==> src/rtl/mul_arbiter_pkg.sv <==
// Shared definitions for the two-requester multiply arbiter: state encoding,
// default operand width and the round-robin pick function.
package mul_arbiter_pkg;

  localparam int unsigned c_data_width = 8;

  typedef enum logic [2:0] {
    ST_IDLE     = 3'd0,
    ST_WRITE    = 3'd1,
    ST_MULTIPLY = 3'd2,
    ST_DISPLAY  = 3'd3,
    ST_RESPOND  = 3'd4
  } state_t;

  // On a tie, favour whichever requester was not granted last.
  function automatic logic [1:0] rr_pick(input logic [1:0] req, input logic last);
    logic [1:0] pick;
    pick = 2'b00;
    case (req)
      2'b01:   pick = 2'b01;
      2'b10:   pick = 2'b10;
      2'b11:   pick = last ? 2'b01 : 2'b10;
      default: pick = 2'b00;
    endcase
    return pick;
  endfunction

endpackage

==> src/rtl/mul_arbiter_if.sv <==
// Requester handshake and shared-datapath bus of mul_arbiter.
interface mul_arbiter_if
  import mul_arbiter_pkg::*;
#(
  parameter int unsigned p_data_width = c_data_width
);

  logic                      i_w_req_0;
  logic                      i_w_req_1;
  logic [p_data_width-1:0]   i_w_a_0;
  logic [p_data_width-1:0]   i_w_b_0;
  logic [p_data_width-1:0]   i_w_a_1;
  logic [p_data_width-1:0]   i_w_b_1;
  logic                      o_w_ack_0;
  logic                      o_w_ack_1;
  logic                      o_w_done_0;
  logic                      o_w_done_1;
  logic [2*p_data_width-1:0] o_w_result;
  logic [p_data_width-1:0]   o_w_a;
  logic [p_data_width-1:0]   o_w_b;
  logic                      o_w_write;
  logic                      o_w_multiply;
  logic                      o_w_display;
  logic [2*p_data_width-1:0] i_w_dp_out;

  modport slave (
    input  i_w_req_0, i_w_req_1, i_w_a_0, i_w_b_0, i_w_a_1, i_w_b_1, i_w_dp_out,
    output o_w_ack_0, o_w_ack_1, o_w_done_0, o_w_done_1, o_w_result,
           o_w_a, o_w_b, o_w_write, o_w_multiply, o_w_display
  );

  modport master (
    output i_w_req_0, i_w_req_1, i_w_a_0, i_w_b_0, i_w_a_1, i_w_b_1, i_w_dp_out,
    input  o_w_ack_0, o_w_ack_1, o_w_done_0, o_w_done_1, o_w_result,
           o_w_a, o_w_b, o_w_write, o_w_multiply, o_w_display
  );

endinterface

==> src/rtl/rr_arbiter2.sv <==
// Two-way round-robin arbiter: one-hot grant from the request levels, pointer
// moves to the granted requester only when the grant is accepted.
module rr_arbiter2
  import mul_arbiter_pkg::*;
(
  input  logic       i_w_clk,
  input  logic       i_w_reset,
  input  logic [1:0] req,
  input  logic       accept,
  output logic [1:0] grant
);

  logic last_r;

  // Grant decode from current requests and last-grant pointer.
  always_comb begin
    grant = rr_pick(req, last_r);
  end

  // Last-grant pointer; resets to requester 1 so requester 0 wins the first tie.
  always_ff @(posedge i_w_clk or posedge i_w_reset) begin
    if (i_w_reset) begin
      last_r <= 1'b1;
    end else if (accept) begin
      last_r <= grant[1];
    end else begin
      last_r <= last_r;
    end
  end

endmodule

==> src/rtl/mul_arbiter.sv <==
// Arbitrates two requesters onto a shared write/multiply/display datapath and
// returns the product to whichever requester was granted.
module mul_arbiter
  import mul_arbiter_pkg::*;
#(
  parameter int unsigned p_data_width = c_data_width
) (
  input  logic         i_w_clk,
  input  logic         i_w_reset,
  mul_arbiter_if.slave bus
);

  localparam int unsigned             c_res_width = 2 * p_data_width;
  localparam logic [p_data_width-1:0] c_op_zero   = {p_data_width{1'b0}};
  localparam logic [c_res_width-1:0]  c_res_zero  = {c_res_width{1'b0}};

  state_t                  state_r;
  state_t                  state_s;
  logic [1:0]              req_s;
  logic [1:0]              grant_s;
  logic [1:0]              ack_s;
  logic                    accept_s;
  logic [1:0]              done_r;
  logic                    owner_r;
  logic                    write_r;
  logic                    multiply_r;
  logic                    display_r;
  logic [p_data_width-1:0] a_r;
  logic [p_data_width-1:0] b_r;
  logic [c_res_width-1:0]  result_r;

  assign req_s    = {bus.i_w_req_1, bus.i_w_req_0};
  assign accept_s = |ack_s;

  rr_arbiter2 u_rr_arbiter2 (
    .i_w_clk   (i_w_clk),
    .i_w_reset (i_w_reset),
    .req       (req_s),
    .accept    (accept_s),
    .grant     (grant_s)
  );

  // Acceptance must land in the same IDLE cycle the request is seen, so it is
  // decoded from the state register rather than registered again.
  always_comb begin
    ack_s = 2'b00;
    if (!i_w_reset && (state_r == ST_IDLE)) begin
      ack_s = grant_s;
    end else begin
      ack_s = 2'b00;
    end
  end

  // Next-state decode; everything past IDLE walks the fixed pipeline.
  always_comb begin
    state_s = state_r;
    case (state_r)
      ST_IDLE: begin
        if (accept_s) begin
          state_s = ST_WRITE;
        end else begin
          state_s = ST_IDLE;
        end
      end
      ST_WRITE:    state_s = ST_MULTIPLY;
      ST_MULTIPLY: state_s = ST_DISPLAY;
      ST_DISPLAY:  state_s = ST_RESPOND;
      ST_RESPOND:  state_s = ST_IDLE;
      default:     state_s = ST_IDLE;
    endcase
  end

  // State register.
  always_ff @(posedge i_w_clk or posedge i_w_reset) begin
    if (i_w_reset) begin
      state_r <= ST_IDLE;
    end else begin
      state_r <= state_s;
    end
  end

  // Strobes and done are registered from the next state so each one is high
  // for exactly the cycle spent in its state.
  always_ff @(posedge i_w_clk or posedge i_w_reset) begin
    if (i_w_reset) begin
      write_r    <= 1'b0;
      multiply_r <= 1'b0;
      display_r  <= 1'b0;
      done_r     <= 2'b00;
    end else begin
      write_r    <= (state_s == ST_WRITE);
      multiply_r <= (state_s == ST_MULTIPLY);
      display_r  <= (state_s == ST_DISPLAY);
      done_r     <= (state_s == ST_RESPOND) ? (owner_r ? 2'b10 : 2'b01) : 2'b00;
    end
  end

  // Operand latch doubles as the datapath drive; cleared when DISPLAY ends,
  // which is also when the product is captured.
  always_ff @(posedge i_w_clk or posedge i_w_reset) begin
    if (i_w_reset) begin
      owner_r  <= 1'b0;
      a_r      <= c_op_zero;
      b_r      <= c_op_zero;
      result_r <= c_res_zero;
    end else if (accept_s) begin
      owner_r  <= ack_s[1];
      a_r      <= ack_s[1] ? bus.i_w_a_1 : bus.i_w_a_0;
      b_r      <= ack_s[1] ? bus.i_w_b_1 : bus.i_w_b_0;
      result_r <= result_r;
    end else if (state_r == ST_DISPLAY) begin
      owner_r  <= owner_r;
      a_r      <= c_op_zero;
      b_r      <= c_op_zero;
      result_r <= bus.i_w_dp_out;
    end else begin
      owner_r  <= owner_r;
      a_r      <= a_r;
      b_r      <= b_r;
      result_r <= result_r;
    end
  end

  assign bus.o_w_ack_0    = ack_s[0];
  assign bus.o_w_ack_1    = ack_s[1];
  assign bus.o_w_done_0   = done_r[0];
  assign bus.o_w_done_1   = done_r[1];
  assign bus.o_w_result   = result_r;
  assign bus.o_w_a        = a_r;
  assign bus.o_w_b        = b_r;
  assign bus.o_w_write    = write_r;
  assign bus.o_w_multiply = multiply_r;
  assign bus.o_w_display  = display_r;

endmodule

==> src/flat_wrapper.sv <==
// flat-port wrapper written by rule: the top's interface ports become plain ports
module mul_arbiter_flat import mul_arbiter_pkg::*;
#(
  parameter int unsigned p_data_width = c_data_width
)
  (i_w_clk, i_w_reset, bus_i_w_req_0, bus_i_w_req_1, bus_i_w_a_0, bus_i_w_b_0, bus_i_w_a_1, bus_i_w_b_1, bus_i_w_dp_out, bus_o_w_ack_0, bus_o_w_ack_1, bus_o_w_done_0, bus_o_w_done_1, bus_o_w_result, bus_o_w_a, bus_o_w_b, bus_o_w_write, bus_o_w_multiply, bus_o_w_display);
  mul_arbiter_if #(.p_data_width(p_data_width)) bus_i ();
  input  logic i_w_clk;
  input  logic i_w_reset;
  input wire logic [$bits(bus_i.i_w_req_0)-1:0] bus_i_w_req_0;
  input wire logic [$bits(bus_i.i_w_req_1)-1:0] bus_i_w_req_1;
  input wire logic [$bits(bus_i.i_w_a_0)-1:0] bus_i_w_a_0;
  input wire logic [$bits(bus_i.i_w_b_0)-1:0] bus_i_w_b_0;
  input wire logic [$bits(bus_i.i_w_a_1)-1:0] bus_i_w_a_1;
  input wire logic [$bits(bus_i.i_w_b_1)-1:0] bus_i_w_b_1;
  input wire logic [$bits(bus_i.i_w_dp_out)-1:0] bus_i_w_dp_out;
  output wire logic [$bits(bus_i.o_w_ack_0)-1:0] bus_o_w_ack_0;
  output wire logic [$bits(bus_i.o_w_ack_1)-1:0] bus_o_w_ack_1;
  output wire logic [$bits(bus_i.o_w_done_0)-1:0] bus_o_w_done_0;
  output wire logic [$bits(bus_i.o_w_done_1)-1:0] bus_o_w_done_1;
  output wire logic [$bits(bus_i.o_w_result)-1:0] bus_o_w_result;
  output wire logic [$bits(bus_i.o_w_a)-1:0] bus_o_w_a;
  output wire logic [$bits(bus_i.o_w_b)-1:0] bus_o_w_b;
  output wire logic [$bits(bus_i.o_w_write)-1:0] bus_o_w_write;
  output wire logic [$bits(bus_i.o_w_multiply)-1:0] bus_o_w_multiply;
  output wire logic [$bits(bus_i.o_w_display)-1:0] bus_o_w_display;
  assign bus_i.i_w_req_0 = bus_i_w_req_0;
  assign bus_i.i_w_req_1 = bus_i_w_req_1;
  assign bus_i.i_w_a_0 = bus_i_w_a_0;
  assign bus_i.i_w_b_0 = bus_i_w_b_0;
  assign bus_i.i_w_a_1 = bus_i_w_a_1;
  assign bus_i.i_w_b_1 = bus_i_w_b_1;
  assign bus_i.i_w_dp_out = bus_i_w_dp_out;
  assign bus_o_w_ack_0 = bus_i.o_w_ack_0;
  assign bus_o_w_ack_1 = bus_i.o_w_ack_1;
  assign bus_o_w_done_0 = bus_i.o_w_done_0;
  assign bus_o_w_done_1 = bus_i.o_w_done_1;
  assign bus_o_w_result = bus_i.o_w_result;
  assign bus_o_w_a = bus_i.o_w_a;
  assign bus_o_w_b = bus_i.o_w_b;
  assign bus_o_w_write = bus_i.o_w_write;
  assign bus_o_w_multiply = bus_i.o_w_multiply;
  assign bus_o_w_display = bus_i.o_w_display;
  mul_arbiter #(.p_data_width(p_data_width)) u_core (.i_w_clk(i_w_clk), .i_w_reset(i_w_reset), .bus(bus_i));
endmodule
==> config.mk <==
export PLATFORM = asap7
export DESIGN_NAME = mul_arbiter_flat
export DESIGN_NICKNAME = d
export VERILOG_FILES = /design/src/rtl/mul_arbiter_pkg.sv /design/src/rtl/mul_arbiter_if.sv /design/src/rtl/rr_arbiter2.sv /design/src/rtl/mul_arbiter.sv /design/src/flat_wrapper.sv
export SDC_FILE = /design/constraint.sdc
export NUM_CORES = 1
export LEC_CHECK = 0
export BUFFER_PORTS_ARGS = -buffer_cell BUFx2_ASAP7_75t_R
export CORE_ASPECT_RATIO = 2
export CORE_UTILIZATION = 55
export CORNER = BC
export DETAILED_ROUTE_END_ITERATION = 16
export PLACE_DENSITY = 0.87
export SKIP_LAST_GASP = 1
export SLEW_MARGIN = 40
export SYNTH_ARGS = -nofsm -noshare
export SYNTH_HDL_FRONTEND = slang
export SYNTH_SLANG_ARGS = --single-unit
==> constraint.sdc <==
# times in ps, capacitances in fF
create_clock -name i_w_clk -period 340 [get_ports i_w_clk]
set_input_delay 51 -clock i_w_clk [delete_from_list [all_inputs] [get_ports i_w_clk]]
set_output_delay 51 -clock i_w_clk [all_outputs]
set_load 2 [all_outputs]
==> run metrics, run 1 <==
Rows 40; die area slightly below 100 um2; vias in the first global route around 2400; post-synthesis xor/xnor area fraction 0%; YS warnings 1; grt total ovfl 0; post-route insts no fill roughly 430; PortBufs 90; Hold Vio Cnt, Final 0; Initial Utilization between 50% and 60%; cell family with most CP delay simple AND/OR/NAND/NOR gates; chip height roughly 13 um; RSZ-0062 raised after global routing false; minimum clock period 251.5 ps; Final Setup Violations 0; hold_buf cts 0; #FFs+latches synth between 40 and 50; critical path's slowest cell DFFASRHQNx1; pin count of the biggest net entering global routing 44; Crit. End Element primary output; Vias 2389; setup bufs post-CTS 0; CTS max path bufs 2; commonest non-fill, non-tap cell in the layout BUFx2; Cells after DPL approximately 420; CP Cell Sequence AND2x4, AND4x2, AND2x2, BUFx2; Netlist cell types 23; GRT Overall Usage 8.220%; post-layout util around 74%; Skew-Pair Late Insertion Delay between 40 and 50 ps; global-route wire length before repair ~1.1 mm; Setup Skew 2.387 ps; Worst EP required 289 ps; adder-cell share of the synthesized area 0%; Die Width 7.463 um; WP buf/inv 1; Setup CP Type flop to primary output; cell area after synthesis 32.83 um2; Clock transition at path regs 17 ps; CTS tree done; startpoint types flop; Least-Margin Pin Slew approximately 120 ps; M4 WL a little over 70 um; synthesized area per cell between 0.1 and 0.15 um2; DRT Pass-1 Iters 3; Top Metal Used M5; sum of routed wire segments on M2 between 200 and 250 um; DRC errors left 0; Compound-Gate Fraction of Synth Area a little over a quarter; cells after synthesis 220; post-route setup slack between 80 and 90 ps; CTS Buf Count 5; Syn-to-layout area delta 31.17%; Max Cap Viol 0; critical path fanouts, max 17; CP arrival 200 ps; commonest non-fill, non-tap cells in the layout BUFx2 (90), INVx1 (43), DFFASRHQNx1 (42), TIEHIx1 (42), OA21x2 (33); Peak Freq around 4000 MHz; Worst Hold Class input pin to flop; Lkg Pwr roughly 19 nW; Overall Power ~1.0 mW; max incr delay on CP roughly 53 ps; Final Max Tran Viols 0; Top Ports 91; Core ar. 58.32 um2; post-synthesis sequential area ratio approximately 48%; largest family of logic cells by synthesized area compound AO/OA/AOI/OAI gates; Max IR drop VDD ~11 mV; vias per inst 5.621; nets@finish 397; dpl ws roughly 100 ps; layout cell share with drive strength beyond 1 50.72%; 1st-iter DRT viols 78; post-CTS sizing 0; placer congestion estimate 0.5076; # diodes 0; clock sink count 42; wire length per cell approximately 1.5 um; Simple-Gate Fraction of Synth Area between 10% and 20%; Max-Slew Margin vs Limit 62.10%; ANT nets after route 0; status complete, no violations; routed wl M3 approximately 310 um; fin crit share about 74%; CTS H-tree lvls 2; DRT Wirelength about 650 um; setup tns final 0 ps; pwr/cell area around 24000 nW/um2; clock root buffer BUFx4; Final HPWL DP about 500 um
logic make-up after synthesis:
kind of cell | count (synthesis)
AO/OA/AOI/OAI | 67
buffers and inverters | 60
flip-flops | 42
other | 1
AND/OR/NAND/NOR | 50
registers in the layout, indices dropped and copies added, names as in the netlist:
register,flops
u_core.done_r,2
u_core.bus.o_w_display,1
u_core.bus.o_w_b,8
u_core.bus.o_w_result,16
u_core.state_r,3
u_core.u_rr_arbiter2.last_r,1
u_core.bus.o_w_multiply,1
u_core.bus.o_w_write,1
u_core.bus.o_w_a,8
u_core.owner_r,1
tightest hold or removal path: cells and delay by family:
kind | cells | cell delay [ps]
AO/OA/AOI/OAI | 1 | 11
AND/OR/NAND/NOR | 1 | 15
buffers and inverters | 1 | 10
layout make-up:
| type | instances | area [um2] |
|---|---|---|
| clock inverter | 1 | 0.07290 |
| clock buffer | 6 | 0.6853 |
| fill | 330 | 15.25 |
| inverter | 45 | 2.027 |
| tap | 80 | 2.333 |
| sequential | 42 | 15.92 |
| multi-input combinational | 117 | 13.46 |
| timing repair buffer | 92 | 6.736 |
| tie | 42 | 1.837 |
routing by layer:
metal  GRT usage [%]  vias up
M1                 -      914
M2             17.18     1249
M3             16.35      181
M4             3.518       45
M5             3.521        0
M6                 0        0
M7                 0        -
path summary, 6_finish.rpt:
path / cells past startpoint / from / slack [ps] / to
worst min register to register: 1 / u_core.u_rr_arbiter2.last_r / 40 / u_core.u_rr_arbiter2.last_r
worst max register to register: 5 / u_core.state_r[2] / 114 / u_core.bus.o_w_b[3]
worst min-delay path: 3 / bus_i_w_dp_out[0] / 33 / u_core.bus.o_w_result[0]
max in group asynchronous: 3 / i_w_reset / 254 / u_core.u_rr_arbiter2.last_r
worst max-delay path: 4 / u_core.state_r[0] / 89 / bus_o_w_ack_1
min in group asynchronous: 3 / i_w_reset / 39 / u_core.owner_r
metrics by stage:
| step | instance area, um2 | hold slack (ps) |
|---|---|---|
| after detailed placement | 42.31 | 39.40 |
| after global routing | 43.07 | 31.19 |
| after CTS | 43.07 | 32.26 |
| after floorplan | 34.63 | 38.18 |
| after global placement | 42.31 | 40.13 |
| final | 43.07 | 32.66 |
power by group:
part / switching (mW) / internal (mW) / total, mW / leakage [nW]
combinational: 0.254 / 0.279 / 0.532 / 13.6
sequential: 0.0566 / 0.324 / 0.381 / 4.95
clock: 0.0568 / 0.0501 / 0.107 / 0.582
Yosys cell counts:
| cell type | number | share of area [%] |
|---|---|---|
| BUFx4f | 1 | 0.36 |
| TIEHIx1 | 1 | 0.13 |
| OR4x1 | 2 | 0.62 |
| OA211x2 | 1 | 0.36 |
| AOI21x1 | 1 | 0.36 |
| AND4x2 | 1 | 0.36 |
| OR3x1 | 1 | 0.27 |
| OR2x2 | 18 | 4.8 |
| INVx4 | 1 | 0.27 |
| BUFx2 | 5 | 1.1 |
| OA21x2 | 33 | 10 |
| INVx2 | 1 | 0.18 |
| OA31x2 | 16 | 11 |
| DFFASRHQNx1 | 42 | 48 |
| AND2x2 | 4 | 1.1 |
| BUFx6f | 2 | 0.89 |
| AND2x4 | 1 | 0.44 |
| INVx1 | 43 | 5.7 |
| OAI21x1 | 16 | 5.7 |
| NOR2x1 | 3 | 0.80 |
| AND3x1 | 18 | 4.8 |
| NAND2x1 | 2 | 0.53 |
| BUFx3 | 7 | 1.9 |
Note: power is estimated with default switching activity, not from simulation.
==> run 2, diff against run 1 <==
--- a/config.mk
+++ b/config.mk
@@ -5,12 +5,13 @@
 export SDC_FILE = /design/constraint.sdc
 export NUM_CORES = 1
 export LEC_CHECK = 0
+export ABC_AREA = 1
 export BUFFER_PORTS_ARGS = -buffer_cell BUFx2_ASAP7_75t_R
 export CORE_ASPECT_RATIO = 2
-export CORE_UTILIZATION = 55
+export CORE_UTILIZATION = 47
 export CORNER = BC
 export DETAILED_ROUTE_END_ITERATION = 16
-export PLACE_DENSITY = 0.87
+export PLACE_DENSITY = 0.78
 export SKIP_LAST_GASP = 1
 export SLEW_MARGIN = 40
 export SYNTH_ARGS = -nofsm -noshare
==> constraint.sdc (replaced) <==
# times in ps, capacitances in fF
create_clock -name i_w_clk -period 220 [get_ports i_w_clk]
set_input_delay 33 -clock i_w_clk [delete_from_list [all_inputs] [get_ports i_w_clk]]
set_output_delay 33 -clock i_w_clk [all_outputs]
set_load 2 [all_outputs]
==> run 2 against run 1 <==
- flip-flop and latch count stayed put
- clock-buffer cell count grew 1
- clock power up 89%
- wire length rose by 8.6%
- combinational power increased by 62%
- non-clock buffer count rose by 16
- synthesized cell count up 22%
- critical path type unchanged
- highest routed layer unchanged
==> run metrics, run 2 <==
pin count of the biggest net entering global routing 43 (-2.3%); Worst Hold Class input pin to flop; Setup CP Type flop to primary output; ANT nets after route 0 (unchanged); post-synthesis sequential area ratio 43.20% (-5.3 points); wire length per cell 1.400 um (-8.2%); fin crit share 96.61%; GRT Overall Usage 7.503% (-0.72 points); critical path's slowest cell DFFASRHQNx1; Vias 2637 (+10%); Least-Margin Pin Slew 99.54 ps (-21.74 ps); vias per inst 5.243 (-6.7%); top_reg_cell synth DFFASRHQNx1; Top Ports 91 (unchanged); Skew-Pair Late Insertion Delay 42 ps (about the same); Core ar. 77.13 um2 (+32%); CTS H-tree lvls 2 (unchanged); Max IR drop VDD 6.897 mV (-35%); cells after synthesis 268 (+22%); clock root buffer BUFx4; YS warnings 1 (unchanged); DRT Wirelength 704 um (+8.6%); clock sink count 42 (unchanged); setup tns final 0 ps (unchanged); largest area contributor in the netlist DFFASRHQNx1; Final Setup Violations 0 (unchanged); Filler cells 466 (+41%); cell area after synthesis 36.86 um2 (+12%); Overall Power 1.544 mW (+51%); Syn-to-layout area delta 33.07%; Cells after DPL 490 (+17%); Final Max Tran Viols 0 (unchanged); Peak Freq 4705 MHz; Worst EP required 187 ps (-102 ps); DRC errors left 0 (unchanged); WP buf/inv 3 (+2); Internal Power 895.3 uW (+37%); #FFs+latches synth 42 (unchanged); most frequent cell after synthesis INVx1; status complete, no violations; Setup Skew 2.234 ps (-0.1539 ps); DRT Pass-1 Iters 3 (unchanged); CP most frequent cell NOR2x1; max FFs per register 16 (unchanged); chip height 14.52 um (+12%); pwr/cell area 31480 nW/um2 (+33%); placer congestion estimate 0.5246 (+3.3%); minimum clock period 212.5 ps; CTS tree done; Clock transition at path regs 18 ps (about the same); Die Width 8.261 um (+11%); cell family with most CP delay flip-flops; die area 120.0 um2 (+24%); Netlist cell types 21 (-8.7%); grt total ovfl 0 (unchanged); critical path fanouts, max 3 (-14); Final HPWL DP 557 um (+13%); synthesized area per cell 0.1375 um2 (-7.8%); PortBufs 90 (unchanged); commonest non-fill, non-tap cells in the layout BUFx2 (90), INVx1 (75), DFFASRHQNx1 (42), TIEHIx1 (42), AO21x1 (20); Multi-input gate area 15.69 um2 (+17%); nets@finish 462 (+16%); post-route insts no fill 503 (+18%); FFs w/ async S/R, synth 100.0% (unchanged); global-route wire length before repair 1.142 mm (+8.7%); CTS max path bufs 2 (unchanged); clock power share 13.1% (+2.6 points); CTS Buf Count 5 (unchanged); # diodes 0 (unchanged); commonest cells in the synthesized netlist INVx1 (75), DFFASRHQNx1 (42), AO21x1 (20); Crit. End Element primary output; largest cells by area after synthesis DFFASRHQNx1 (43%), INVx1 (8.9%), NAND3x1 (7.0%); Hold Vio Cnt, Final 0 (unchanged); max incr delay on CP 51 ps (-2 ps); switching power 648.4 uW (+77%); Rows 46 (+15%); Reg power frac 31.0% (-6.3 points); layout cell share with drive strength beyond 1 32.36% (-18 points); 1st-iter DRT viols 34 (-56%); combinational share of power 55.9% (+3.7 points); commonest non-fill, non-tap cell in the layout BUFx2; Initial Utilization 47.79% (-8.5 points); share of the synthesized area in the top cell type 43.20% (-5.3 points); vias in the first global route 2629 (+11%); Sw Ratio 42.00% (+6.0 points); CP Cell Sequence BUFx3, INVx2, NOR2x1, NAND2x2, NOR2x1, BUFx2; Max Cap Viol 0 (unchanged); Lkg Pwr 21.82 nW (+14%); startpoint types flop; CP arrival 180 ps (-21 ps); FF/Latch Area 15.92 um2 (unchanged); Max-Slew Margin vs Limit 68.89% (+6.8 points)
## run 2: cell count changes after synthesis, sizes merged, moves of 16 or more
cell   change
INV       +33
OA21      -33
AO21      +20
NAND2     +18
OR2       -18
AOI21     +16
NAND3     +16
NOR3      +16
OA31      -16
## run 2: per-layer routing
| metal | GRT usage, % | routed length [um] |
|---|---|---|
| M4 | 3.838 | 80 |
| M2 | 14.41 | 240 |
| M7 | 0 | 0 |
| M6 | 0 | 0 |
| M5 | 3.022 | 36 |
| M3 | 15.47 | 346 |
## run 2: final cells by class
type | instances | area share [%]
sequential | 42 | 32.46
clock buffer | 7 | 1.873
tie | 42 | 3.746
tap | 92 | 5.470
multi-input combinational | 133 | 31.99
timing repair buffer | 108 | 16.94
clock inverter | 1 | 0.1784
inverter | 78 | 7.342
## run 2: power groups by stage
stage / combinational, mW / clock [mW] / sequential [mW]
after floorplan: 0.648 / 0 / 0.487
after global routing: 0.903 / 0.214 / 0.484
after CTS: 0.863 / 0.207 / 0.479
after global placement: 0.825 / 0 / 0.489
after detailed placement: 0.834 / 0 / 0.492
final: 0.863 / 0.202 / 0.478
## run 2: path summary, 6_finish.rpt
kind	end	start	slack (ps)	cells after the start
worst max-delay path	bus_o_w_ack_1	u_core.state_r[1]	7	6
worst min-delay path	u_core.bus.o_w_result[9]	bus_i_w_dp_out[9]	10	3
worst max register to register	u_core.bus.o_w_b[1]	u_core.u_rr_arbiter2.last_r	43	6
worst min register to register	u_core.done_r[1]	u_core.owner_r	39	1
max in group asynchronous	u_core.u_rr_arbiter2.last_r	i_w_reset	153	3
min in group asynchronous	u_core.bus.o_w_a[1]	i_w_reset	24	3
## run 2: repair_timing
item,CTS,global route
pin swaps,1,1
setup buffers,4,1
setup endpoints to repair,1,1
hold buffers,0,0
resized for setup,1,1
## run 2: tightest hold or removal path: stages
cell	delay (ps)
BUFx2	10
AND3x1	10
AO21x1	12
## run 2: cells by family (layout without fill, tap and decap cells)
family                 after synthesis  in the layout  synth area share, %
other                                1             42               0.1187
AND/OR/NAND/NOR                     78             78                26.74
buffers and inverters               92            194                14.12
flip-flops                          42             42                43.20
AO/OA/AOI/OAI                       55             55                15.82
## run 2: stage by stage
stage | hold WS (ps) | utilization [%] | instance area, um2 | worst slack, ps
CTS | 9.308 | 63.44 | 48.93 | 0.03678
global route | 8.012 | 63.59 | 49.05 | -0.4173
floorplan | 37.98 | - | 38.65 | 21.64
global placement | 40.24 | 61.64 | 47.55 | 39.13
detailed placement | 40.31 | 61.64 | 47.55 | 37.10
finish | 10.35 | 63.59 | 49.05 | 7.453
